File: src/rtl/ps_setpoint_coeff_sequencer.sv
// Purpose: shadow-buffered coefficient loader for the PS setpoint calculator tables.
// Latency: commit -> dinToggle edge -> BUSY_CYCLES drain -> one read cycle -> 4*RESULT_COUNT contiguous strobes.
// Backpressure: none; CPU writes outside IDLE are dropped and flagged in writeRejected.
//
// Ports:
//   clk, reset                       system clock, asynchronous active-high reset
//   cpuWriteStrobe/Table/Address/Data shadow RAM write port (accepted only in IDLE)
//   commitRequest                    single-cycle pulse arming a shadow->table copy
//   statusClear                      clears the sticky overrunError/writeRejected flags
//   dinToggle                        calculator sample toggle; an edge marks a FOFB burst start
//   *WriteStrobe, writeAddress/Data  registered calculator table write port
//   commitPending, overrunError, writeRejected, commitCount  status
module ps_setpoint_coeff_sequencer #(
  parameter int RESULT_COUNT       = 24,
  parameter int RESULT_COUNT_WIDTH = 5,
  parameter int DBUS_WIDTH         = 32,
  parameter int BUSY_CYCLES        = 32,
  parameter int TIMEOUT_CYCLES     = 2000000
) (
  input  logic                          clk,
  input  logic                          reset,
  input  logic                          cpuWriteStrobe,
  input  logic [1:0]                    cpuTable,
  input  logic [RESULT_COUNT_WIDTH-1:0] cpuAddress,
  input  logic [DBUS_WIDTH-1:0]         cpuData,
  input  logic                          commitRequest,
  input  logic                          statusClear,
  input  logic                          dinToggle,
  output logic                          gainWriteStrobe,
  output logic                          ffbClipWriteStrobe,
  output logic                          psOffsetWriteStrobe,
  output logic                          psClipWriteStrobe,
  output logic [RESULT_COUNT_WIDTH-1:0] writeAddress,
  output logic [DBUS_WIDTH-1:0]         writeData,
  output logic                          commitPending,
  output logic                          overrunError,
  output logic                          writeRejected,
  output logic [15:0]                   commitCount
);

  localparam int SHADOW_DEPTH = 4 * RESULT_COUNT;
  localparam int IDX_W        = $clog2(SHADOW_DEPTH);
  localparam int TO_W         = $clog2(TIMEOUT_CYCLES);
  localparam int DR_W         = $clog2(BUSY_CYCLES);
  localparam int RCW          = RESULT_COUNT_WIDTH;

  typedef enum logic [1:0] {
    ST_IDLE  = 2'd0,
    ST_ARMED = 2'd1,
    ST_DRAIN = 2'd2,
    ST_COPY  = 2'd3
  } state_t;

  state_t state;
  state_t state_nxt;

  logic                    toggle_q;
  logic                    toggle_edge;
  logic [TO_W-1:0]         timeout_cnt;
  logic                    timeout_hit;
  logic [DR_W-1:0]         drain_cnt;
  logic                    drain_zero;
  logic [1:0]              copy_tbl;
  logic [RCW-1:0]          copy_ch;
  logic                    copy_done;
  logic                    copy_ch_last;
  logic                    copy_last;

  logic                    addr_ok;
  logic                    shadow_we;
  logic                    reject_evt;
  logic                    overrun_evt;
  logic                    copy_rd;
  logic                    commit_done;
  logic [3:0]              strobe_nxt;
  logic [IDX_W-1:0]        shadow_wr_idx;
  logic [IDX_W-1:0]        shadow_rd_idx;

  logic [DBUS_WIDTH-1:0]   shadow [SHADOW_DEPTH];

  // ------------------------------------------------------------------
  // Derived conditions
  // ------------------------------------------------------------------
  assign toggle_edge  = dinToggle ^ toggle_q;
  assign timeout_hit  = (timeout_cnt == TO_W'(TIMEOUT_CYCLES - 1));
  assign drain_zero   = (drain_cnt == '0);
  assign copy_ch_last = (copy_ch == RCW'(RESULT_COUNT - 1));
  assign copy_last    = (copy_tbl == 2'd3) && copy_ch_last;

  // Extra bit so the range check stays correct when RESULT_COUNT is a power of two.
  assign addr_ok = ({1'b0, cpuAddress} < (RCW + 1)'(RESULT_COUNT));

  assign shadow_wr_idx = IDX_W'(cpuTable) * IDX_W'(RESULT_COUNT) + IDX_W'(cpuAddress);
  assign shadow_rd_idx = IDX_W'(copy_tbl) * IDX_W'(RESULT_COUNT) + IDX_W'(copy_ch);

  // ------------------------------------------------------------------
  // FSM: state register
  // ------------------------------------------------------------------
  always_ff @(posedge clk or posedge reset) begin
    if (reset) begin
      state <= ST_IDLE;
    end else begin
      state <= state_nxt;
    end
  end

  // ------------------------------------------------------------------
  // FSM: next-state logic
  // ------------------------------------------------------------------
  always_comb begin
    state_nxt = state;
    case (state)
      ST_IDLE: begin
        if (commitRequest) state_nxt = ST_ARMED;
      end
      ST_ARMED: begin
        // A burst start takes priority; the timeout only covers a stalled toggle.
        if (toggle_edge)      state_nxt = ST_DRAIN;
        else if (timeout_hit) state_nxt = ST_COPY;
      end
      ST_DRAIN: begin
        if (drain_zero) state_nxt = ST_COPY;
      end
      ST_COPY: begin
        // copy_done is set after the last read, so this cycle carries the last strobe.
        if (copy_done) state_nxt = ST_IDLE;
      end
      default: state_nxt = ST_IDLE;
    endcase
  end

  // ------------------------------------------------------------------
  // FSM: output / control decode
  // ------------------------------------------------------------------
  always_comb begin
    shadow_we   = 1'b0;
    reject_evt  = 1'b0;
    overrun_evt = 1'b0;
    copy_rd     = 1'b0;
    commit_done = 1'b0;
    strobe_nxt  = 4'b0000;
    case (state)
      ST_IDLE: begin
        // A write in the commit cycle lands before the copy and is included.
        shadow_we = cpuWriteStrobe && addr_ok;
      end
      ST_COPY: begin
        reject_evt  = cpuWriteStrobe;
        overrun_evt = toggle_edge;
        copy_rd     = !copy_done;
        commit_done = copy_done;
        if (!copy_done) strobe_nxt[copy_tbl] = 1'b1;
      end
      default: begin
        reject_evt = cpuWriteStrobe;
      end
    endcase
  end

  // ------------------------------------------------------------------
  // Shadow RAM (not reset; contents survive a reset for re-commit)
  // ------------------------------------------------------------------
  always_ff @(posedge clk) begin
    if (shadow_we) shadow[shadow_wr_idx] <= cpuData;
  end

  // ------------------------------------------------------------------
  // Counters
  // ------------------------------------------------------------------
  always_ff @(posedge clk or posedge reset) begin
    if (reset) begin
      toggle_q    <= 1'b0;
      timeout_cnt <= '0;
      drain_cnt   <= '0;
      copy_tbl    <= 2'd0;
      copy_ch     <= '0;
      copy_done   <= 1'b0;
    end else begin
      toggle_q <= dinToggle;

      if (state == ST_IDLE)       timeout_cnt <= '0;
      else if (state == ST_ARMED) timeout_cnt <= timeout_cnt + TO_W'(1);

      if (state == ST_ARMED && toggle_edge)        drain_cnt <= DR_W'(BUSY_CYCLES - 1);
      else if (state == ST_DRAIN && !drain_zero)   drain_cnt <= drain_cnt - DR_W'(1);

      // Table/channel pair walks the shadow in gain, ffbClip, psOffset, psClip order.
      if (state != ST_COPY) begin
        copy_tbl  <= 2'd0;
        copy_ch   <= '0;
        copy_done <= 1'b0;
      end else if (copy_rd) begin
        if (copy_ch_last) begin
          copy_ch  <= '0;
          copy_tbl <= copy_tbl + 2'd1;
        end else begin
          copy_ch  <= copy_ch + RCW'(1);
        end
        if (copy_last) copy_done <= 1'b1;
      end
    end
  end

  // ------------------------------------------------------------------
  // Registered outputs
  // ------------------------------------------------------------------
  always_ff @(posedge clk or posedge reset) begin
    if (reset) begin
      gainWriteStrobe     <= 1'b0;
      ffbClipWriteStrobe  <= 1'b0;
      psOffsetWriteStrobe <= 1'b0;
      psClipWriteStrobe   <= 1'b0;
      writeAddress        <= '0;
      writeData           <= '0;
      commitPending       <= 1'b0;
      overrunError        <= 1'b0;
      writeRejected       <= 1'b0;
      commitCount         <= 16'd0;
    end else begin
      gainWriteStrobe     <= strobe_nxt[0];
      ffbClipWriteStrobe  <= strobe_nxt[1];
      psOffsetWriteStrobe <= strobe_nxt[2];
      psClipWriteStrobe   <= strobe_nxt[3];

      // The shadow read and the strobe share this register stage.
      if (copy_rd) begin
        writeAddress <= copy_ch;
        writeData    <= shadow[shadow_rd_idx];
      end

      commitPending <= (state_nxt != ST_IDLE);

      if (commit_done) commitCount <= commitCount + 16'd1;

      // Set events win over a simultaneous clear.
      if (overrun_evt)      overrunError <= 1'b1;
      else if (statusClear) overrunError <= 1'b0;

      if (reject_evt)       writeRejected <= 1'b1;
      else if (statusClear) writeRejected <= 1'b0;
    end
  end

endmodule
File: config.mk
export PLATFORM = asap7
export DESIGN_NAME = ps_setpoint_coeff_sequencer
export DESIGN_NICKNAME = d
export VERILOG_FILES = /design/src/rtl/ps_setpoint_coeff_sequencer.sv
export SDC_FILE = /design/constraint.sdc
export NUM_CORES = 2
export LEC_CHECK = 0
export ABC_AREA = 1
export BUFFER_PORTS_ARGS = -buffer_cell BUFx2_ASAP7_75t_R
export CORE_UTILIZATION = 30
export CORNER = BC
export DETAILED_ROUTE_END_ITERATION = 10
export PLACE_DENSITY = 0.58
export SLEW_MARGIN = 20
export SYNTH_ARGS = -nofsm -noshare
export SYNTH_HDL_FRONTEND = slang
export SYNTH_SLANG_ARGS = --single-unit
File: constraint.sdc
# times in ps, capacitances in fF
create_clock -name clk -period 505 [get_ports clk]
set_clock_uncertainty 15 [all_clocks]
set_input_delay 50.5 -clock clk [delete_from_list [all_inputs] [get_ports clk]]
set_output_delay 50.5 -clock clk [all_outputs]
set_load 5 [all_outputs]
Word-level counts from Yosys, hierarchy flattened
Memory sizes are Yosys's and may differ from the RTL's. A register that Yosys moved wholly into a read port is not among the register bits.
Index checks and enable logic that the tools add are counted.
{ "word_totals": {"output_inout_bits": 60, "wordCells": 89, "n_memories": 1, "register_bits": 65, "in_bits": 45, "mem_bits_rw": 3072} }
{ "classes": {"n_mul": 2, "n_bitwise": 1, "magnitude_cmp": 3, "addsub": 7, "mux": 33, "n_eq_ne": 7, "n_reduce_logical": 19} }
{ "mem_list": {"columns": ["memory", "depth", "word_bits", "read_ports", "rd_ports_with_merged_regs", "write_ports", "line_no", "source"], "rows": [
  ["shadow", 96, 32, 1, 1, 1, "79", "logic [DBUS_WIDTH-1:0] shadow [SHADOW_DEPTH];"]
]} }
{ "ops": {"columns": ["cell", "count"], "rows": [
  ["21-bit 2-to-1 mux", 2],
  ["5-bit 2-to-1 mux", 5],
  ["21-bit by 1-bit adder with 21-bit output (second input constant)", 1],
  ["21-bit equality test (second input constant)", 1],
  ["16-bit by 1-bit adder with 16-bit output (second input constant)", 1],
  ["2-bit 2-to-1 mux", 8],
  ["2-bit nonzero test", 8],
  ["7-bit by 5-bit adder with 7-bit output", 2],
  ["1-bit 2-to-1 mux", 14],
  ["2-bit by 2-bit multiplier with 4-bit output (second input constant)", 2],
  ["4-bit 2-to-1 mux", 2],
  ["2-bit one-hot mux with 4 select lines", 1],
  ["2-bit equality test (second input constant)", 3],
  ["5-bit by 1-bit adder with 5-bit output (second input constant)", 1],
  ["5-bit equality test (second input constant)", 1],
  ["1-bit logical AND", 5],
  ["5-bit logical NOT", 1],
  ["5-bit < comparator (second input constant)", 1],
  ["5-bit by 1-bit subtractor with 5-bit output (second input constant)", 1],
  ["2-bit AND reduction", 2],
  ["2-bit by 3-bit < comparator with 1-bit output (second input constant)", 1],
  ["2-bit by 1-bit adder with 2-bit output (second input constant)", 1],
  ["1-bit demux with 2-bit select", 1],
  ["2-bit by 1-bit equality test with 1-bit output (second input constant)", 1],
  ["5 further kinds", 6]
]} }

Depth between registers and ports, before layout
{ "depth": {"depth_word": 6, "mapped_depth": 13, "depth_no_buf": 10} }

Worst setup path before layout
OpenSTA, ideal clock, no wires.
{ "synth_path": {"kind": "input port to flip-flop", "start": "in cpuTable[1]", "end": "mem shadow[48][21]", "path_buffers": 3, "stages": 10, "setup_time_ps": 15.1, "setup_slack_ps": 196.3, "t_required_ps": 474.9, "t_arrival_ps": 278.6, "cell_sequence": "XOR2x2 FAx1 NOR2x1 AND3x1 BUFx3 NAND2x1 BUFx2 BUFx3 NAND2x1 OA21x2"} }
{ "synth_via": {"elab_chain_cells": 2} }
{ "synth_lines": {"columns": ["item", "line_no", "source"], "rows": [
  ["start, declared", "23", "input logic [1:0] cpuTable,"],
  ["2-bit by 2-bit multiplier with 4-bit output", "93", "assign shadow_wr_idx = IDX_W'(cpuTable) * IDX_W'(RESULT_COUNT) + IDX_W'(cpuAddress);"],
  ["7-bit by 5-bit adder with 7-bit output", "93", null],
  ["end, declared", "79", null]
]} }
Every way passes these cells.

Final worst setup path
{ "layout_path": {"start": "reg copy_ch[1]", "end": "reg writeData[14], read port of shadow"} }
{ "layout_via": {"elab_chain_cells": 1} }
{ "layout_lines": {"columns": ["item", "line_no", "source"], "rows": [
  ["start, declared", "64", "logic [RCW-1:0] copy_ch;"],
  ["start signal, assigned", "197", "copy_ch <= copy_ch + RCW'(1);"],
  ["7-bit by 5-bit adder with 7-bit output", "94", "assign shadow_rd_idx = IDX_W'(copy_tbl) * IDX_W'(RESULT_COUNT) + IDX_W'(copy_ch);"],
  ["end, declared", "34", "output logic [DBUS_WIDTH-1:0] writeData,"]
]} }
Every way passes these cells.
A chain may end at the register's enable or synchronous reset.

==> results.ini <==
[status]
outcome=finished, final reports clean

[route]
dr_wl_m4_um=5950
drc=0
wl_m2_um=25800
wire_per_inst_um=3.45
drt_iter0_markers=2745
first_pass_iters=6
num_vias=154000
via_per_inst=8.34
totalWireLength_um=63500
drtAntennaViolNets=0
wl_m3_um=30500

[power_and_ir_drop]
leakage_nw=1560
total_power_mw=32.0
ir_drop_v=0.00589
powerDensity_nw_per_um2=13600

[timing]
drv_slew=0
rsz0062_at_grt=no
finalCritPeriodShare=0.911
finalWorstSetupSlack_ps=44.7
worst_hold_slack_ps=19.4
max_slew_margin=0.180
setup_viol=0
fmax_mhz=2170
min_period_ps=460
tightest_slew_ps=262
hold_viol_final=0
setup_tns_ps=0

[worst_hold_path]
hold_end=shadow[44][2]
hp-start=cpuData[2]
hold_depth=4
hold_path.class=in2reg

[clocking]
root_buffer=BUFx24
clock_sinks=3169
clk_latency_ps=111
numCtsBuffers=174
htreeDepth=4
path_clk_slew_ps=15
tritoncts=built
max-clock-path-buffers=4
cts_setup_buffers=0

[job]
max_cap_viol_count=0

[yosys]
synth_area_leaders=DFFHQNx1 40%, AO21x1 12%, NOR2x1 12%
async_flop_share=0.0306
synth_seq_area_share=0.417
yosys-top-cells-count=3079 x AO21x1, 3072 x DFFHQNx1, 2995 x NOR2x1
synth_area_leader_cell=DFFHQNx1
yosysWarnings=1
synth_cell_types=48
synth_ff_type=DFFHQNx1
synth.ff_latch_count=3169
synth_top_area_share=0.401
netlist_area_um2=2240
postSynthCellCount=17500
syn-mean-instance-area_um2=0.128
yosysMostFrequentCell=AO21x1

[worst_setup_path]
crit_path_start_kind=register
crit_fanout=48
worstRegToRegCells=11
cp.arrival_ps=532
r2r_slack_ps=45
endpoint_kind=register
r2r-end=writeData[14]
criticalPathCategory=reg2reg
crit_required_ps=577
r2r-start=copy_ch[1]

[final_layout]
antenna_cells=0
multi_input_area_um2=1130
fin_area_um2=2340
nNetsFinal=17200
instances_no_fill=18400
drive_gt1_frac=0.162
final_core_util=0.315
fillerInstances=32600
layout.area.seq_um2=933
syn2layout_area_growth_pct=4.82

[grt]
grt_pass1_wl_um=88300
grt_pass1_vias=128000
track_usage=0.0940
grt_max_degree=106
grt_overflow=0

[place]
dp_cells=17900
port_buffers=104
pre_cts_ws_ps=80.6
gp_congestion=0.573
placed_cell_area_um2=2230
place_hpwl_um=40200

[floorplanning]
die_h_um=88.3
num_rows=319
core_area_um2=7430
start_util=0.301
dieArea_um2=7800
ios=105
die_w_um=88.3

power breakdown:
group | switching (mW) | internal [mW]
clock network | 3.62 | 5.75
logic | 7.38 | 4.23
registers | 0.453 | 10.5
total | 11.5 | 20.5
final cells by class:
type | instances | share of cell area
Tap cell | 1119 | 0.0139
Clock inverter | 40 | 0.00185
Tie cell | 97 | 0.00181
Timing Repair Buffer | 976 | 0.0405
Clock buffer | 276 | 0.0413
Sequential cell | 3169 | 0.398
Inverter | 1036 | 0.0197
Multi-Input combinational cell | 11700 | 0.483
worst max-delay path by stage:
stage	from	to	slack [ps]	cells after the start
finish	copy_ch[1]	writeData[14]	45	11
global route	copy_ch[1]	writeData[7]	45	11
CTS	copy_ch[2]	writeData[26]	71	11
detailed placement	copy_ch[2]	writeData[26]	81	11
global placement	copy_ch[2]	writeData[26]	81	11
floorplan	cpuTable[1]	shadow[48][21]	196	10
cell families after synthesis:
logic type      count (synthesis)  synth area share
xor+xnor                       20           0.00144
other cells                     1         0.0000196
buf+inv                      2603            0.0769
fa+ha+maj                       2          0.000183
simple gates                 5444             0.218
flops                        3169             0.417
compound gates               6229             0.286
state kept, by name (all words and copies together) (netlist names), 2 cells and up:
| signal | cells |
|---|---|
| shadow | 3072 |
| writeData | 32 |
| timeout_cnt | 21 |
| commitCount | 16 |
| copy_ch | 5 |
| drain_cnt | 5 |
| writeAddress | 5 |
| copy_tbl | 2 |
| state | 2 |
layer usage:
layer,vias up,track usage
M5,14,0.0118
M7,-,0
M6,2,0.000300
M1,56200,-
M3,8045,0.192
M2,88800,0.232
M4,521,0.0197
critical path: stages (launching register included):
cell         delay, ps
DFFASRHQNx1         65
INVx6               37
NAND2x2             51
BUFx6f              30
BUFx6f              22
OR2x2               44
NAND2x1             10
OA21x2              17
AOI21x1              8
NAND2x1             19
AOI21x1             16
AOI21x1             10
cell usage in the layout (no fill, tap or decap), types with 339 or more instances in the layout:
cell         n
OAI21x1    922
DFFHQNx1  3072
BUFx3      456
OA21x2     781
AO21x1    3079
NOR2x1    2993
OR2x2      339
AOI21x1   1174
NAND2x1   1374
INVx1     1018
timing repair:
item,in CTS,in global routing
hold endpoints to repair,1236,0
hold buffers,190,0
resized for setup,0,0
Note: power is estimated with default switching activity, not from simulation.
